===== config.mk =====
export PLATFORM = asap7
export DESIGN_NAME = mag_accum_flat
export DESIGN_NICKNAME = d
export VERILOG_FILES = /design/src/rtl/mag_accum_pkg.sv /design/src/rtl/mag_accum_if.sv /design/src/rtl/mag_peak.sv /design/src/rtl/mag_accum.sv /design/src/flat_wrapper.sv
export SDC_FILE = /design/constraint.sdc
export NUM_CORES = 1
export LEC_CHECK = 0
export ABC_AREA = 1
export BUFFER_PORTS_ARGS = -buffer_cell BUFx2_ASAP7_75t_R
export CAP_MARGIN = 40
export CELL_PAD_IN_SITES_DETAIL_PLACEMENT = 1
export CELL_PAD_IN_SITES_GLOBAL_PLACEMENT = 1
export CORE_UTILIZATION = 39
export CORNER = TC
export CTS_CLUSTER_SIZE = 25
export DETAILED_ROUTE_END_ITERATION = 10
export PLACE_DENSITY_LB_ADDON = 0.05
export SLEW_MARGIN = 25
export SYNTH_ARGS = -nofsm -noshare
export SYNTH_HDL_FRONTEND = slang
export SYNTH_SLANG_ARGS = --single-unit

===== constraint.sdc =====
# times in ps, capacitances in fF
create_clock -name clk -period 246 [get_ports clk]
set_clock_uncertainty 15 [all_clocks]
set_input_delay 12.3 -clock clk [delete_from_list [all_inputs] [get_ports clk]]
set_output_delay 12.3 -clock clk [all_outputs]
set_load 0.5 [all_outputs]

===== src/rtl/mag_accum_pkg.sv =====
// Shared widths and FSM encoding for the magnitude block accumulator.
// Imported by the interface, the top and the peak tracker.
package mag_accum_pkg;

    localparam int MAG_W = 7;
    localparam int CNT_W = 8;

    typedef enum logic [1:0] {
        IDLE,
        ACCUM,
        HOLD
    } state_t;

endpackage


===== src/rtl/mag_accum_if.sv =====
// Sample-in / result-out handshake bundle for mag_accum.
// master = producer/consumer side, slave = the accumulator.
interface mag_accum_if #(
    parameter int ACC_W = 11
) ();
    import mag_accum_pkg::*;

    logic             in_valid;
    logic             in_ready;
    logic [MAG_W-1:0] in_mag;
    logic             flush;
    logic             out_valid;
    logic             out_ready;
    logic [ACC_W-1:0] out_sum;
    logic [CNT_W-1:0] out_len;
    logic [MAG_W-1:0] out_peak;

    modport master (
        output in_valid,
        output in_mag,
        output flush,
        output out_ready,
        input  in_ready,
        input  out_valid,
        input  out_sum,
        input  out_len,
        input  out_peak
    );

    modport slave (
        input  in_valid,
        input  in_mag,
        input  flush,
        input  out_ready,
        output in_ready,
        output out_valid,
        output out_sum,
        output out_len,
        output out_peak
    );

endinterface


===== src/rtl/mag_peak.sv =====
// Running-maximum register for one accumulation block.
// Only exists when MAG_ACCUM_PEAK_EN is defined.
`ifdef MAG_ACCUM_PEAK_EN
module mag_peak
    import mag_accum_pkg::*;
(
    input  logic             clk,
    input  logic             rst_n,
    input  logic             i_load,
    input  logic             i_update,
    input  logic             i_clear,
    input  logic [MAG_W-1:0] i_mag,
    output logic [MAG_W-1:0] o_peak
);

    logic [MAG_W-1:0] r_peak;

    always_ff @(posedge clk) begin
        if (!rst_n) begin
            r_peak <= '0;
        end else if (i_clear) begin
            r_peak <= '0;
        end else if (i_load) begin
            r_peak <= i_mag;
        end else if (i_update && (i_mag > r_peak)) begin
            r_peak <= i_mag;
        end
    end

    assign o_peak = r_peak;

endmodule
`endif


===== src/rtl/mag_accum.sv =====
// Block accumulator: sums BLOCK_LEN magnitudes (saturating), holds result.
// Define MAG_ACCUM_PEAK_EN to also report the per-block peak magnitude.
module mag_accum
    import mag_accum_pkg::*;
#(
    parameter int BLOCK_LEN = 16,
    parameter int ACC_W     = 11
) (
    input  logic         clk,
    input  logic         rst_n,
    mag_accum_if.slave   bus
);

    state_t           r_state;
    state_t           w_next;
    logic [ACC_W-1:0] r_sum;
    logic [CNT_W-1:0] r_cnt;

    logic             w_in_ready;
    logic             w_accept;
    logic             w_load;
    logic             w_upd;
    logic             w_clr;
    logic             w_last;
    logic [CNT_W-1:0] w_cnt_inc;
    logic [ACC_W:0]   w_sum_add;
    logic [ACC_W-1:0] w_sum_sat;
    logic [MAG_W-1:0] w_peak;
    logic             w_hold;

    assign w_hold     = (r_state == HOLD);
    assign w_in_ready = !w_hold;
    assign w_accept   = bus.in_valid && w_in_ready;

    assign w_cnt_inc = (r_state == IDLE) ? CNT_W'(1) : r_cnt + 1'b1;
    assign w_last    = w_accept && (w_cnt_inc == CNT_W'(BLOCK_LEN));

    // One spare carry bit detects overflow so the sum clamps instead of wrapping
    assign w_sum_add = {1'b0, r_sum}
                     + {{(ACC_W + 1 - MAG_W){1'b0}}, bus.in_mag};
    assign w_sum_sat = w_sum_add[ACC_W] ? '1 : w_sum_add[ACC_W-1:0];

    always_comb begin
        w_next = r_state;
        w_load = 1'b0;
        w_upd  = 1'b0;
        w_clr  = 1'b0;
        unique case (r_state)
            IDLE: begin
                if (w_accept) begin
                    w_load = 1'b1;
                    w_next = (w_last || bus.flush) ? HOLD : ACCUM;
                end
            end
            ACCUM: begin
                w_upd = w_accept;
                if (w_last || bus.flush) begin
                    w_next = HOLD;
                end
            end
            HOLD: begin
                if (bus.out_ready) begin
                    w_next = IDLE;
                    w_clr  = 1'b1;
                end
            end
            default: begin
                w_next = IDLE;
                w_clr  = 1'b1;
            end
        endcase
    end

    always_ff @(posedge clk) begin
        if (!rst_n) begin
            r_state <= IDLE;
            r_sum   <= '0;
            r_cnt   <= '0;
        end else begin
            r_state <= w_next;
            if (w_load) begin
                r_sum <= {{(ACC_W - MAG_W){1'b0}}, bus.in_mag};
                r_cnt <= CNT_W'(1);
            end else if (w_upd) begin
                r_sum <= w_sum_sat;
                r_cnt <= w_cnt_inc;
            end else if (w_clr) begin
                r_sum <= '0;
                r_cnt <= '0;
            end
        end
    end

`ifdef MAG_ACCUM_PEAK_EN
    mag_peak u_peak (
        .clk      (clk),
        .rst_n    (rst_n),
        .i_load   (w_load),
        .i_update (w_upd),
        .i_clear  (w_clr),
        .i_mag    (bus.in_mag),
        .o_peak   (w_peak)
    );
`else
    assign w_peak = '0;
`endif

    assign bus.in_ready  = w_in_ready;
    assign bus.out_valid = w_hold;
    assign bus.out_sum   = w_hold ? r_sum  : '0;
    assign bus.out_len   = w_hold ? r_cnt  : '0;
    assign bus.out_peak  = w_hold ? w_peak : '0;

endmodule


===== src/flat_wrapper.sv =====
// flat-port wrapper written by rule: the top's interface ports become plain ports
module mag_accum_flat import mag_accum_pkg::*;
#(
    parameter int BLOCK_LEN = 16,
    parameter int ACC_W     = 11
)
  (clk, rst_n, bus_in_valid, bus_in_mag, bus_flush, bus_out_ready, bus_in_ready, bus_out_valid, bus_out_sum, bus_out_len, bus_out_peak);
  mag_accum_if #(.ACC_W(ACC_W)) bus_i ();
  input  logic clk;
  input  logic rst_n;
  input wire logic [$bits(bus_i.in_valid)-1:0] bus_in_valid;
  input wire logic [$bits(bus_i.in_mag)-1:0] bus_in_mag;
  input wire logic [$bits(bus_i.flush)-1:0] bus_flush;
  input wire logic [$bits(bus_i.out_ready)-1:0] bus_out_ready;
  output wire logic [$bits(bus_i.in_ready)-1:0] bus_in_ready;
  output wire logic [$bits(bus_i.out_valid)-1:0] bus_out_valid;
  output wire logic [$bits(bus_i.out_sum)-1:0] bus_out_sum;
  output wire logic [$bits(bus_i.out_len)-1:0] bus_out_len;
  output wire logic [$bits(bus_i.out_peak)-1:0] bus_out_peak;
  assign bus_i.in_valid = bus_in_valid;
  assign bus_i.in_mag = bus_in_mag;
  assign bus_i.flush = bus_flush;
  assign bus_i.out_ready = bus_out_ready;
  assign bus_in_ready = bus_i.in_ready;
  assign bus_out_valid = bus_i.out_valid;
  assign bus_out_sum = bus_i.out_sum;
  assign bus_out_len = bus_i.out_len;
  assign bus_out_peak = bus_i.out_peak;
  mag_accum #(.BLOCK_LEN(BLOCK_LEN), .ACC_W(ACC_W)) u_core (.clk(clk), .rst_n(rst_n), .bus(bus_i));
endmodule

===== asap7_excerpts/config.mk =====
# Excerpt of asap7/config.mk
# The design's config.mk overrides what is set with ?=.
export DONT_USE_CELLS          = *x1p*_ASAP7* *xp*_ASAP7*
export DONT_USE_CELLS          += SDF* ICG*
export IO_PLACER_H             ?= M4
export IO_PLACER_V             ?= M5
export PLACE_DENSITY ?= 0.60
export MIN_ROUTING_LAYER       ?= M2
export MIN_CLK_ROUTING_LAYER   ?= M4
export MAX_ROUTING_LAYER       ?= M7

===== asap7_excerpts/tech.lef =====
# Excerpt of asap7/lef/asap7_tech_1x_201209.lef
LAYER M2
  TYPE ROUTING ;
  DIRECTION HORIZONTAL ;
  WIDTH 0.018 ;
  PITCH 0.045 0.036 ;
END M2
LAYER M3
  TYPE ROUTING ;
  DIRECTION VERTICAL ;
  PITCH 0.036 ;
  WIDTH 0.018 ;
END M3
LAYER M4
  TYPE ROUTING ;
  DIRECTION HORIZONTAL ;
  PITCH 0.048 ;
  WIDTH 0.024 ;
END M4
LAYER M5
  TYPE ROUTING ;
  DIRECTION VERTICAL ;
  PITCH 0.048 ;
  WIDTH 0.024 ;
END M5
LAYER M6
  TYPE ROUTING ;
  DIRECTION HORIZONTAL ;
  PITCH 0.064 ;
  WIDTH 0.032 ;
END M6
LAYER M7
  TYPE ROUTING ;
  DIRECTION VERTICAL ;
  PITCH 0.064 ;
  WIDTH 0.032 ;
  TYPE ROUTING ;
  DIRECTION VERTICAL ;
END M7
# Excerpt of asap7/lef/asap7sc7p5t_28_R_1x_220121a.lef
SITE asap7sc7p5t
  CLASS CORE ;
  SIZE 0.054 BY 0.270 ;
END asap7sc7p5t

===== asap7_excerpts/setRC.tcl =====
# Excerpt of asap7/setRC.tcl
# kohm/um and fF/um, for estimates until the routed wires are extracted.
set_layer_rc -layer M2 -resistance 4.62311E-02 -capacitance 1.84542E-01
set_layer_rc -layer M3 -resistance 3.63251E-02 -capacitance 1.53955E-01
set_layer_rc -layer M4 -resistance 2.03083E-02 -capacitance 1.89434E-01
set_layer_rc -layer M5 -resistance 1.93005E-02 -capacitance 1.71593E-01
set_layer_rc -layer M6 -resistance 1.18619E-02 -capacitance 1.76146E-01
set_layer_rc -layer M7 -resistance 1.25311E-02 -capacitance 1.47030E-01
set_wire_rc -signal -resistance 3.23151E-02 -capacitance 1.73323E-01
set_wire_rc -clock -resistance 5.13971E-02 -capacitance 1.44549E-01

===== asap7_excerpts/cells.lib =====
/* Parts of the Liberty data used for synthesis and timing (excerpt, values as in the source).
   Cells: for some kinds of gate, the type with the most instances after synthesis (run 1). Some
   cells of the worst setup path after layout (run 1) are included. Delay tables are given for some
   arcs of that path. Where several tables fit an arc's edges, the slowest sets its delay; tables
   that set no delay on this path are left out. Units and nominal conditions, the same in each file,
   are given once. Other cells, attributes and tables are omitted. */
/* asap7/lib/NLDM/asap7sc7p5t_AO_RVT_TT_nldm_211120.lib.gz */
library (asap7sc7p5t_AO_RVT_TT_nldm_211120) {
  delay_model : table_lookup;
  capacitive_load_unit (1,ff);
  leakage_power_unit : "1pW";
  time_unit : "1ps";
  voltage_unit : "1V";
  nom_temperature : 25;
  nom_voltage : 0.7;
  operating_conditions (PVT_0P7V_25C) {
    process : 1;
    temperature : 25;
    voltage : 0.7;
  }
  cell (AOI21x1_ASAP7_75t_R) {
    area : 0.11664;
    leakage_power () {
      value : 126.959;
    }
    pin (Y) {
      direction : output;
      function : "(!A1 * !B) + (!A2 * !B)";
    }
    pin (A1) {
      direction : input;
      capacitance : 1.11252;
    }
    pin (A2) {
      direction : input;
      capacitance : 0.963289;
    }
    pin (B) {
      direction : input;
      capacitance : 1.13437;
    }
  }
}
/* asap7/lib/NLDM/asap7sc7p5t_INVBUF_RVT_TT_nldm_220122.lib.gz */
library (asap7sc7p5t_INVBUF_RVT_TT_nldm_211120) {
  lu_table_template (delay_template_7x7_x1) {
    variable_1 : input_net_transition;
    variable_2 : total_output_net_capacitance;
  }
  cell (INVx1_ASAP7_75t_R) {
    area : 0.04374;
    leakage_power () {
      value : 51.1588;
    }
    pin (Y) {
      direction : output;
      function : "!A";
      timing () {
        related_pin : "A";
        timing_sense : negative_unate;
        timing_type : combinational;
        cell_rise (delay_template_7x7_x1) {
          index_1 ("5, 10, 20, 40, 80, 160, 320");
          index_2 ("0.72, 1.44, 2.88, 5.76, 11.52, 23.04, 46.08");
          values ( \
            "6.90715, 9.84125, 15.5755, 26.9756, 49.6911, 95.0852, 185.841", \
            "8.69936, 11.6159, 17.3129, 28.738, 51.4415, 96.774, 187.526", \
            "11.5932, 15.2686, 21.1646, 32.4575, 55.0418, 100.506, 191.151", \
            "15.6899, 20.6986, 28.2361, 39.9619, 62.513, 107.798, 198.791", \
            "21.0838, 28.1233, 38.7407, 54.3196, 77.9532, 123.03, 213.516", \
            "28.5652, 38.3047, 53.061, 74.7708, 106.1, 154.007, 243.749", \
            "38.8422, 52.0426, 72.259, 102.852, 146.785, 210.057, 305.864" \
          );
        }
      }
    }
    pin (A) {
      direction : input;
      capacitance : 0.619928;
    }
  }
}
/* asap7/lib/NLDM/asap7sc7p5t_SEQ_RVT_TT_nldm_220123.lib */
library (asap7sc7p5t_SEQ_RVT_TT_nldm_220123) {
  cell (DFFHQNx1_ASAP7_75t_R) {
    area : 0.2916;
    leakage_power () {
      value : 229.737;
    }
    pin (QN) {
      direction : output;
      function : "IQN";
    }
    pin (CLK) {
      direction : input;
      capacitance : 0.474736;
    }
    pin (D) {
      direction : input;
      capacitance : 0.558822;
    }
    ff (IQN,IQNN) {
      clocked_on : "CLK";
      next_state : "!D";
    }
  }
}
/* asap7/lib/NLDM/asap7sc7p5t_SIMPLE_RVT_TT_nldm_211120.lib.gz */
library (asap7sc7p5t_SIMPLE_RVT_TT_nldm_211120) {
  lu_table_template (delay_template_7x7_x1) {
    variable_1 : input_net_transition;
    variable_2 : total_output_net_capacitance;
  }
  cell (AND3x1_ASAP7_75t_R) {
    area : 0.08748;
    leakage_power () {
      value : 100.76;
    }
    pin (Y) {
      direction : output;
      function : "(A * B * C)";
    }
    pin (A) {
      direction : input;
      capacitance : 0.589755;
    }
    pin (B) {
      direction : input;
      capacitance : 0.553015;
    }
    pin (C) {
      direction : input;
      capacitance : 0.55229;
    }
  }
  cell (NAND2x2_ASAP7_75t_R) {
    area : 0.1458;
    pin (Y) {
      direction : output;
      function : "(!A) + (!B)";
      timing () {
        related_pin : "B";
        timing_sense : negative_unate;
        timing_type : combinational;
        cell_rise (delay_template_7x7_x1) {
          index_1 ("5, 10, 20, 40, 80, 160, 320");
          index_2 ("1.44, 2.88, 5.76, 11.52, 23.04, 46.08, 92.16");
          values ( \
            "8.55846, 11.6375, 17.5814, 29.141, 52.0179, 97.6616, 188.907", \
            "10.295, 13.3457, 19.2224, 30.8196, 53.7091, 99.3381, 190.594", \
            "13.4508, 16.9193, 22.8014, 34.3481, 57.3793, 103.087, 194.19", \
            "17.9853, 22.6464, 30.0821, 42.0118, 64.8345, 110.384, 201.503", \
            "24.4276, 30.8978, 40.9095, 56.0028, 79.8764, 125.16, 216.191", \
            "33.6499, 42.5444, 56.2274, 77.4247, 108.551, 155.981, 247.081", \
            "47.8284, 59.1631, 78.1231, 107.036, 149.713, 212.42, 307.624" \
          );
        }
      }
    }
    pin (A) {
      direction : input;
      capacitance : 1.92205;
    }
    pin (B) {
      direction : input;
      capacitance : 2.03952;
    }
  }
  cell (NOR2x1_ASAP7_75t_R) {
    area : 0.08748;
    leakage_power () {
      value : 82.0628;
    }
    pin (Y) {
      direction : output;
      function : "(!A * !B)";
    }
    pin (A) {
      direction : input;
      capacitance : 1.00136;
    }
    pin (B) {
      direction : input;
      capacitance : 1.01718;
    }
  }
  cell (XNOR2x1_ASAP7_75t_R) {
    area : 0.17496;
    pin (Y) {
      direction : output;
      function : "(A * B) + (!A * !B)";
      timing () {
        related_pin : "A";
        timing_sense : positive_unate;
        timing_type : combinational;
        when : "B";
        cell_fall (delay_template_7x7_x1) {
          index_1 ("5, 10, 20, 40, 80, 160, 320");
          index_2 ("0.72, 1.44, 2.88, 5.76, 11.52, 23.04, 46.08");
          values ( \
            "17.6996, 19.9394, 24.0637, 32.0966, 48.2442, 80.7502, 145.909", \
            "19.3918, 21.6212, 25.8281, 33.9543, 50.0417, 82.5506, 147.715", \
            "22.6639, 24.9484, 29.152, 37.3107, 53.5036, 86.0182, 151.183", \
            "27.9816, 30.2574, 34.5572, 42.8573, 59.1928, 91.6525, 156.847", \
            "35.312, 37.8061, 42.2731, 50.5731, 66.8038, 99.382, 164.512", \
            "45.2438, 47.9869, 52.6594, 61.1154, 77.5503, 110.139, 175.076", \
            "58.4098, 61.5383, 66.6368, 75.4158, 91.9182, 124.48, 189.388" \
          );
        }
      }
    }
    pin (A) {
      direction : input;
      capacitance : 1.51956;
    }
    pin (B) {
      direction : input;
      capacitance : 1.51635;
    }
  }
}

* The excerpt's cells in the synthesized netlist (run 1)
** Instances and area
- INVx1 :: number 29, area of all instances 1.268 um^2
- AND3x1 :: number 24, area of all instances 2.100 um^2
- DFFHQNx1 :: number 21, area of all instances 6.124 um^2
- AOI21x1 :: number 19, area of all instances 2.216 um^2
- NOR2x1 :: number 19, area of all instances 1.662 um^2
- XNOR2x1 :: number 4, area of all instances 0.700 um^2
- NAND2x2 :: number 4, area of all instances 0.583 um^2
- other types (27) :: number 112, area of all instances 12.553 um^2
- total :: number 232, area of all instances 27.206 um^2

* Slew, load and delay along the final worst setup path (run 1)
Loads are pin plus wire capacitance. Wire resistance can move a delay away from a plain table lookup.
** Start of the path
- Path type :: reg2reg
- Clock arrival at the launching flip-flop :: 49.0 ps
** Arcs
- DFFHQNx1 :: pins CLK to QN, edge in and out rise to fall, input wire delay 0.0 ps, slew at the input 40.5 ps, fanout 2, load 3.04 fF, arc delay 70.2 ps
- XNOR2x1 :: pins A to Y, edge in and out fall to fall, input wire delay 0.2 ps, slew at the input 36.5 ps, fanout 2, load 3.25 fF, arc delay 34.6 ps
- NAND2x2 :: pins B to Y, edge in and out fall to rise, input wire delay 0.3 ps, slew at the input 28.9 ps, fanout 2, load 2.90 fF, arc delay 19.4 ps
- INVx1 :: pins A to Y, edge in and out rise to fall, input wire delay 0.1 ps, slew at the input 22.4 ps, fanout 1, load 1.00 fF, arc delay 11.8 ps
- AOI21x1 :: pins A2 to Y, edge in and out fall to rise, input wire delay 0.1 ps, slew at the input 12.5 ps, fanout 2, load 3.31 fF, arc delay 22.3 ps
- AOI21x1 :: pins A1 to Y, edge in and out rise to fall, input wire delay 0.3 ps, slew at the input 36.5 ps, fanout 4, load 3.64 fF, arc delay 26.3 ps
- INVx1 :: pins A to Y, edge in and out fall to rise, input wire delay 0.2 ps, slew at the input 32.9 ps, fanout 1, load 0.59 fF, arc delay 13.4 ps
- OA21x2 :: pins A1 to Y, edge in and out rise to rise, input wire delay 0.0 ps, slew at the input 14.4 ps, fanout 1, load 0.59 fF, arc delay 21.8 ps
- OA21x2 :: pins A1 to Y, edge in and out rise to rise, input wire delay 0.0 ps, slew at the input 9.4 ps, fanout 1, load 0.63 fF, arc delay 20.3 ps
** At the end point
- Data arrival time :: 290.6 ps
- Required time :: 272.2 ps
- Setup slack :: -18.4 ps

==> reports/summary.txt, run 1 <==
FLOORPLANNING
------------------------------------------------------------------------------------------
Floorplan Core Area .........................................................   67.4 sq um
Number of top-level pins ....................................................           40
Total die area ..............................................................    107 sq um
Placement Rows ..............................................................           30
Die Span Y ..................................................................      10.4 um
Initial Utilization .........................................................        40.4%
DIE WIDTH ...................................................................      10.4 um

POWER AND IR DROP
------------------------------------------------------------------------------------------
Cell internal power dissipation .............................................       190 uW
Combinational share of power ................................................        39.0%
Largest vdd supply drop .....................................................      1950 uV
Clock network power share ...................................................        23.0%
Static leakage ..............................................................    0.0404 uW
Sw power ....................................................................      95.3 uW
Sequential share of power ...................................................        38.0%
Net switching fraction of the power .........................................        33.4%
P per Cell Area ............................................................. 7520 nW/um^2

DETAILED ROUTING
------------------------------------------------------------------------------------------
M4 wirelength from detailed routing .........................................        37 um
Count of routing violations after the opening detailed-route iteration ......           37
Remaining design rule violation count .......................................            0
Via density per instance ....................................................         5.81
Final WL ....................................................................       658 um
Number of vias in the routed layout .........................................         2291
DRT M2 WL ...................................................................       294 um
1st-pass router iterations ..................................................            3
Routed wire length on M3 ....................................................       309 um
DR WL/cell ..................................................................      1.67 um
Final ANT Viol Nets .........................................................            0

TIMING
------------------------------------------------------------------------------------------
Number of endpoints failing setup at the final stage ........................           21
Pins Over Slew Limit ........................................................            0
Clock period minus final worst setup slack ..................................       264 ps
RSZ-0062 raised after global routing ........................................          yes
Slew headroom ...............................................................        82.4%
Upper clock frequency limit .................................................     3780 MHz
Hold Slack ..................................................................      2.22 ps
Total Neg Setup Slack .......................................................      -165 ps
Post-route setup slack ......................................................     -18.4 ps
Final period utilization ....................................................         107%
Number of hold violations in the final report ...............................            0
Actual slew at the worst max-slew pin .......................................      56.2 ps

FINAL LAYOUT
------------------------------------------------------------------------------------------
Flip-flop and latch area ....................................................   6.12 sq um
Area Overhead vs Synth ......................................................        39.3%
Core utilization of the finished layout .....................................        56.3%
Multi-input gate area .......................................................   17.8 sq um
Nets@finish .................................................................          348
Fill cells ..................................................................          536
Proportion of layout cells with a drive suffix above 1 ......................        49.7%
Count of placed standard cells in the final layout, fillers left out ........          394
Area of all placed cells without fillers ....................................   37.9 sq um
Number of inserted diodes ...................................................            0

WORST SETUP PATH
------------------------------------------------------------------------------------------
WS Path Type ................................................................ register to register
Critical path data required time ............................................       272 ps
Critical path capture point type ............................................     register
Worst Setup SP .............................................................. u_core.r_sum[5]$_SDFFE_PN0P_
Maximum fanout encountered on the critical timing path ......................            4
Critical path launch point type .............................................     register
Arrival time of data at the critical path endpoint ..........................       291 ps
Source of the worst register-to-register timing path ........................ u_core.r_sum[5]$_SDFFE_PN0P_

GRT
------------------------------------------------------------------------------------------
Aggregate global-route resource usage .......................................        7.58%
Global route total overflow .................................................            0
First-pass GRT wire length ..................................................      1.05 mm
Via count of the first global-routing pass ..................................         2281
Pin count of the biggest net entering global routing ........................           14

CTS
------------------------------------------------------------------------------------------
Clock edge transition at the registers on the reported setup and hold paths .        40 ps
Clock latency reported for the late side of the worst-skew pair .............        50 ps
Root buffer selected by CTS ................................................. BUFx2_ASAP7_75t_R
Buffer depth of the longest clock path ......................................            2
Clock sink count ............................................................           21
H-Tree Level Count ..........................................................            1
Clock tree from TritonCTS ...................................................        built
TritonCTS Buffers ...........................................................            3

PLACED DESIGN
------------------------------------------------------------------------------------------
Post-Place Cells ............................................................          357
Area after detailed placement ...............................................   33.7 sq um
Placer congestion estimate ..................................................        0.544
Sum of net half-perimeters after detailed placement .........................       481 um
Total of buffers placed on input and output ports ...........................           32

JOB
------------------------------------------------------------------------------------------
Max-cap viol count ..........................................................            0

RUN STATUS
------------------------------------------------------------------------------------------
Run status .................................................................. complete, but fails checks
Failing checks .............................................................. negative setup slack

SYNTHESIS
------------------------------------------------------------------------------------------
Share of the synthesized area in the top cell type ..........................        22.5%
Synthesized netlist cell count ..............................................          232
Area of the mapped netlist ..................................................   27.2 sq um
Synth unique cells ..........................................................           34
Dominant cell type by area after synthesis .................................. DFFHQNx1_ASAP7_75t_R
Biggest area contributors in the synthesized netlist ........................ DFFHQNx1_ASAP7_75t_R (23%), AOI21x1_ASAP7_75t_R (8.1%), AND3x1_ASAP7_75t_R (7.7%), NOR2x1_ASAP7_75t_R (6.1%), OAI21x1_ASAP7_75t_R (6.0%)
Number of warnings printed during yosys synthesis ...........................            1
Mean instance size in the synthesized netlist ...............................  0.117 sq um
Flop and latch count out of synthesis .......................................           21
Seq/Total Area, Yosys .......................................................        22.5%

MIN PATH
------------------------------------------------------------------------------------------
Startpoint of the most critical hold path ................................... bus_in_mag[0]
HP Class .................................................................... primary input to register

## what timing repair did
item,in CTS,in global routing
resized for setup,16,28
pin swaps,18,22
setup buffers,6,4
gates cloned,3,1
endpoints found under the hold margin,11,0
endpoints found under the setup margin,37,38
hold buffers,19,0
## layout by cell type (no fill, tap or decap), types with 2 or more instances in the layout
cell,n
AND3x1_ASAP7_75t_R,23
DFFHQNx1_ASAP7_75t_R,21
OA211x2_ASAP7_75t_R,2
NAND2x2_ASAP7_75t_R,6
AOI21x1_ASAP7_75t_R,19
OAI21x1_ASAP7_75t_R,14
XNOR2x1_ASAP7_75t_R,4
AND2x2_ASAP7_75t_R,12
OR3x1_ASAP7_75t_R,2
BUFx2_ASAP7_75t_R,35
BUFx6f_ASAP7_75t_R,7
OAI22x1_ASAP7_75t_R,2
NAND2x1_ASAP7_75t_R,10
NOR2x1_ASAP7_75t_R,17
BUFx12f_ASAP7_75t_R,2
AND2x4_ASAP7_75t_R,2
BUFx3_ASAP7_75t_R,66
XNOR2x2_ASAP7_75t_R,2
OA21x2_ASAP7_75t_R,4
INVx1_ASAP7_75t_R,22
TIELOx1_ASAP7_75t_R,7
AOI22x1_ASAP7_75t_R,8
NAND3x1_ASAP7_75t_R,3
NOR2x2_ASAP7_75t_R,5
AO21x1_ASAP7_75t_R,13
XOR2x2_ASAP7_75t_R,7
INVx2_ASAP7_75t_R,11
## cell type report
cell class / count / share of cell area (%)
multi-input combinational: 160 / 47.0
timing repair buffer: 107 / 25.5
sequential: 21 / 16.2
inverter: 35 / 4.81
tap: 60 / 4.62
clock buffer: 4 / 1.12
tie: 7 / 0.808
## worst max-delay path, stage by stage (launching register included)
cell and delay, ps:
DFFHQNx1_ASAP7_75t_R 70, XNOR2x1_ASAP7_75t_R 35, NAND2x2_ASAP7_75t_R 19, INVx1_ASAP7_75t_R 12
AOI21x1_ASAP7_75t_R 22, AOI21x1_ASAP7_75t_R 26, INVx1_ASAP7_75t_R 13, OA21x2_ASAP7_75t_R 22
OA21x2_ASAP7_75t_R 20
## synthesized netlist by cell type, drive strengths merged
cell type and instances:
TIELO 1, AO21 14, AND3 24, INV 35
XOR2 7, BUF 16, AND2 13, AND4 1
NAND3 3, NOR2 22, OAI21 14, XNOR2 6
OAI22 2, AO32 1, NAND2 16, OA211 2
FA 1, OA21 4, DFFHQN 21, AOI22 8
AOI21 19, OR3 2
## per-layer routing
layer / share of wire, % / track usage, % / up-vias
M4: 5.6 / 1.97 / 23
M1: - / - / 943
M5: 2.4 / 2.05 / 0
M6: 0 / 0 / 0
M2: 45 / 18.1 / 1250
M7: 0 / 0 / -
M3: 47 / 14.7 / 75
## cells by family (layout without fill, tap and decap cells)
| kind of cell | after synthesis | in the layout | synth area share (%) |
|---|---|---|---|
| other | 1 | 7 | 0.161 |
| buffers and inverters | 51 | 146 | 13.2 |
| xor gates and xnor gates | 13 | 13 | 7.88 |
| and+or+nand+nor | 81 | 82 | 28.6 |
| DFF | 21 | 21 | 22.5 |
| adders and majority gates | 1 | 1 | 0.750 |
| AOI/OAI and AO/OA | 64 | 64 | 26.8 |
## per-stage QoR
step                total power (uW)  setup slack [ps]
floorplan                        182             -21.2
global route                     294             -29.0
detailed placement               208             -19.9
CTS                              282             -19.0
finish                           285             -18.4
global placement                 208             -17.4
## power groups by stage
stage / Sequential [uW] / Combinational [uW] / Clock (uW)
3_3_place_gp: 113 / 94.6 / 0
6_report: 108 / 111 / 65.5
4_1_cts: 108 / 107 / 66.5
2_1_floorplan: 113 / 68.7 / 0
3_5_place_dp: 113 / 95.0 / 0
5_1_grt: 109 / 117 / 69.1
## sequential cells by signal (all words and copies together) (netlist names)
| register | cells |
|---|---|
| u_core.r_sum | 11 |
| u_core.r_cnt | 8 |
| u_core.r_state | 2 |
## final timing paths
path                             endpoint  slack (ps)  cells after the start
max          u_core.r_sum[9]$_SDFFE_PP0P_         -18                      8
max reg2reg  u_core.r_sum[9]$_SDFFE_PP0P_         -18                      8
min          u_core.r_sum[0]$_SDFFE_PN0P_           2                      5
min reg2reg  u_core.r_sum[9]$_SDFFE_PP0P_          58                      2
(Power assumes the default switching activity.)
==> inputs of run 2 (changes only) <==
--- a/config.mk
+++ b/config.mk
@@ -10,6 +10,7 @@
 export CAP_MARGIN = 40
 export CELL_PAD_IN_SITES_DETAIL_PLACEMENT = 1
 export CELL_PAD_IN_SITES_GLOBAL_PLACEMENT = 1
+export CORE_MARGIN = 0.75
 export CORE_UTILIZATION = 39
 export CORNER = TC
 export CTS_CLUSTER_SIZE = 25
==> reports/summary.txt, run 2 (synthesis gave the netlist of run 1 again) <==
RUN STATUS
------------------------------------------------------------------------------------------
Run status .................................................................. complete, but fails checks
Failing checks .............................................................. negative setup slack

PLACED DESIGN
------------------------------------------------------------------------------------------
Placer congestion estimate ..................................................        0.594   +9.2%
Area after detailed placement ...............................................   34.4 sq um   +2.2%
Total of buffers placed on input and output ports ...........................           32   unchanged
Post-Place Cells ............................................................          364   +2.0%
Sum of net half-perimeters after detailed placement .........................       480 um   about the same

FLOORPLANNING
------------------------------------------------------------------------------------------
Placement Rows ..............................................................           30   unchanged
Initial Utilization .........................................................        40.4%   unchanged
Die Span Y ..................................................................      9.85 um   -4.8%
DIE WIDTH ...................................................................      9.85 um   -4.8%
Number of top-level pins ....................................................           40   unchanged
Total die area ..............................................................   97.1 sq um   -9.4%
Floorplan Core Area .........................................................   67.4 sq um   unchanged

POWER AND IR DROP
------------------------------------------------------------------------------------------
P per Cell Area ............................................................. 8100 nW/um^2   +7.6%
Static leakage ..............................................................    0.0419 uW   +3.7%
Largest vdd supply drop .....................................................      3780 uV   +93%

TIMING
------------------------------------------------------------------------------------------
Pins Over Slew Limit ........................................................            0   unchanged
Post-route setup slack ......................................................     -19.5 ps   -1.16 ps
Clock period minus final worst setup slack ..................................       266 ps   +1.16 ps
Hold Slack ..................................................................      2.85 ps   +0.638 ps
Number of hold violations in the final report ...............................            0   unchanged
RSZ-0062 raised after global routing ........................................          yes
Number of endpoints failing setup at the final stage ........................           21   unchanged
Actual slew at the worst max-slew pin .......................................      54.6 ps   -1.54 ps
Final period utilization ....................................................         108%   +0.47 points
Upper clock frequency limit .................................................     3770 MHz   -0.44%
Slew headroom ...............................................................        82.9%   +0.48 points

FINAL LAYOUT
------------------------------------------------------------------------------------------
Max reg flops ...............................................................           11   unchanged
Number of inserted diodes ...................................................            0   unchanged
Fill cells ..................................................................          537   +0.19%
Flip-flop and latch area ....................................................   6.12 sq um   unchanged
Proportion of layout cells with a drive suffix above 1 ......................        50.1%   +0.45 points
Regs by FF count ............................................................ u_core.r_sum x11, u_core.r_cnt x8, u_core.r_state x2
Nets@finish .................................................................          353   +1.4%
Register with the most flip-flops ........................................... u_core.r_sum
Multi-input gate area .......................................................   17.8 sq um   unchanged
Most common library cell in the layout ignoring fill and taps ............... BUFx3_ASAP7_75t_R
Highest-count cells in the layout ignoring fill and taps .................... BUFx3_ASAP7_75t_R (67), BUFx2_ASAP7_75t_R (36), INVx1_ASAP7_75t_R (23), AND3x1_ASAP7_75t_R (23), DFFHQNx1_ASAP7_75t_R (21)
Area of all placed cells without fillers ....................................   38.7 sq um   +2.2%
Area Overhead vs Synth ......................................................        42.3%
Count of placed standard cells in the final layout, fillers left out ........          399   +1.3%

DETAILED ROUTING
------------------------------------------------------------------------------------------
Via density per instance ....................................................         5.76   -0.99%
Count of routing violations after the opening detailed-route iteration ......            6   -84%
1st-pass router iterations ..................................................            2   -1
M4 wirelength from detailed routing .........................................        45 um   +22%
DR WL/cell ..................................................................      1.65 um   -1.3%
Final WL ....................................................................       658 um   unchanged
Number of vias in the routed layout .........................................         2297   +0.26%
DRT M2 WL ...................................................................       288 um   -2.0%
Final ANT Viol Nets .........................................................            0   unchanged
Max layer used ..............................................................           M5
Routed wire length on M3 ....................................................       310 um   +0.32%
Remaining design rule violation count .......................................            0   unchanged

WORST SETUP PATH
------------------------------------------------------------------------------------------
WS Path Type ................................................................ register to register
Critical path launch point type .............................................     register
Critical path data required time ............................................       267 ps   -5 ps
Critical path capture point type ............................................     register
Maximum fanout encountered on the critical timing path ......................            2   -2
Arrival time of data at the critical path endpoint ..........................       286 ps   -4 ps

CTS
------------------------------------------------------------------------------------------
H-Tree Level Count ..........................................................            1   unchanged
TritonCTS Buffers ...........................................................            3   unchanged
Clock tree from TritonCTS ...................................................        built
Clock sink count ............................................................           21   unchanged
Clock edge transition at the registers on the reported setup and hold paths .        44 ps   +4 ps
Root buffer selected by CTS ................................................. BUFx2_ASAP7_75t_R
Buffer depth of the longest clock path ......................................            2   unchanged
Clock latency reported for the late side of the worst-skew pair .............        51 ps   about the same

GRT
------------------------------------------------------------------------------------------
Aggregate global-route resource usage .......................................        8.21%   +0.64 points
First-pass GRT wire length ..................................................      1.04 mm   -1.2%
Global route total overflow .................................................            0   unchanged
Via count of the first global-routing pass ..................................         2232   -2.1%
Pin count of the biggest net entering global routing ........................           14   unchanged

MIN PATH
------------------------------------------------------------------------------------------
HP Class .................................................................... primary input to register

JOB
------------------------------------------------------------------------------------------
Max-cap viol count ..........................................................            0   unchanged

## run 2: changes by cell type in the layout (fill, tap and decap cells not counted), sizes merged
cell,change
BUF,+5
## run 2: per-stage QoR
| stage | total power (uW) | TNS, ps | utilization, % | worst slack, ps |
|---|---|---|---|---|
| 6_report | 314 | -182 | 57.5 | -19.5 |
| 5_1_grt | 323 | -535 | 57.5 | -30.0 |
| 4_1_cts | 309 | -174 | 55.6 | -19.8 |
| 3_5_place_dp | 212 | -204 | 51.1 | -19.8 |
| 3_3_place_gp | 211 | -164 | 51.1 | -16.0 |
| 2_1_floorplan | 182 | -179 | - | -21.2 |
## run 2: power by group
part / internal, uW / switching, uW / total (uW) / leakage [uW]
Sequential: 105 / 3.69 / 109 / 0.00465
Clock: 52.9 / 37.3 / 90.2 / 0.000921
Combinational: 58.2 / 56.6 / 115 / 0.0363
Total: 216 / 97.7 / 314 / 0.0419
## run 2: worst paths after layout
check	depth (start not counted)	startpoint	to	slack, ps
setup reg to reg	10	u_core.r_sum[0]$_SDFFE_PN0P_	u_core.r_sum[8]$_SDFFE_PP0P_	-20
hold / removal	5	bus_in_mag[3]	u_core.r_sum[3]$_SDFFE_PN0P_	3
setup / recovery	10	u_core.r_sum[0]$_SDFFE_PN0P_	u_core.r_sum[8]$_SDFFE_PP0P_	-20
hold reg to reg	2	u_core.r_sum[9]$_SDFFE_PP0P_	u_core.r_sum[9]$_SDFFE_PP0P_	58
## run 2: per-layer routing
layer / GRT usage [%] / vias up
M7: 0 / -
M5: 1.96 / 0
M4: 1.58 / 23
M6: 0 / 0
M2: 20.4 / 1225
M3: 15.7 / 97
M1: - / 952
## run 2: repair_timing
action                                  4_1_cts  5_1_grt
pin swaps                                    10       12
endpoints found under the hold margin        11        0
gates cloned                                  2        2
setup buffers                                 2        5
resized for setup                            13       27
endpoints found under the setup margin       38       39
hold buffers                                 20        0
## run 2: cell type report
cell class | instances | share of cell area (%)
multi-input cells | 160 | 46.0
repair buffers | 112 | 26.5
flip-flops and latches | 21 | 15.8
tie cells | 7 | 0.791
inverters | 35 | 4.67
well taps | 60 | 4.52
clock buffers | 4 | 1.69
## run 2: worst max-delay path, stage by stage, from the launching register on
cell and delay (ps):
DFFHQNx1_ASAP7_75t_R 65, INVx2_ASAP7_75t_R 12, AND2x2_ASAP7_75t_R 22, INVx2_ASAP7_75t_R 8
FAx1_ASAP7_75t_R 31, NAND3x1_ASAP7_75t_R 22, AOI21x1_ASAP7_75t_R 22, AOI21x1_ASAP7_75t_R 13
AOI21x1_ASAP7_75t_R 14, OAI21x1_ASAP7_75t_R 12, AOI21x1_ASAP7_75t_R 13
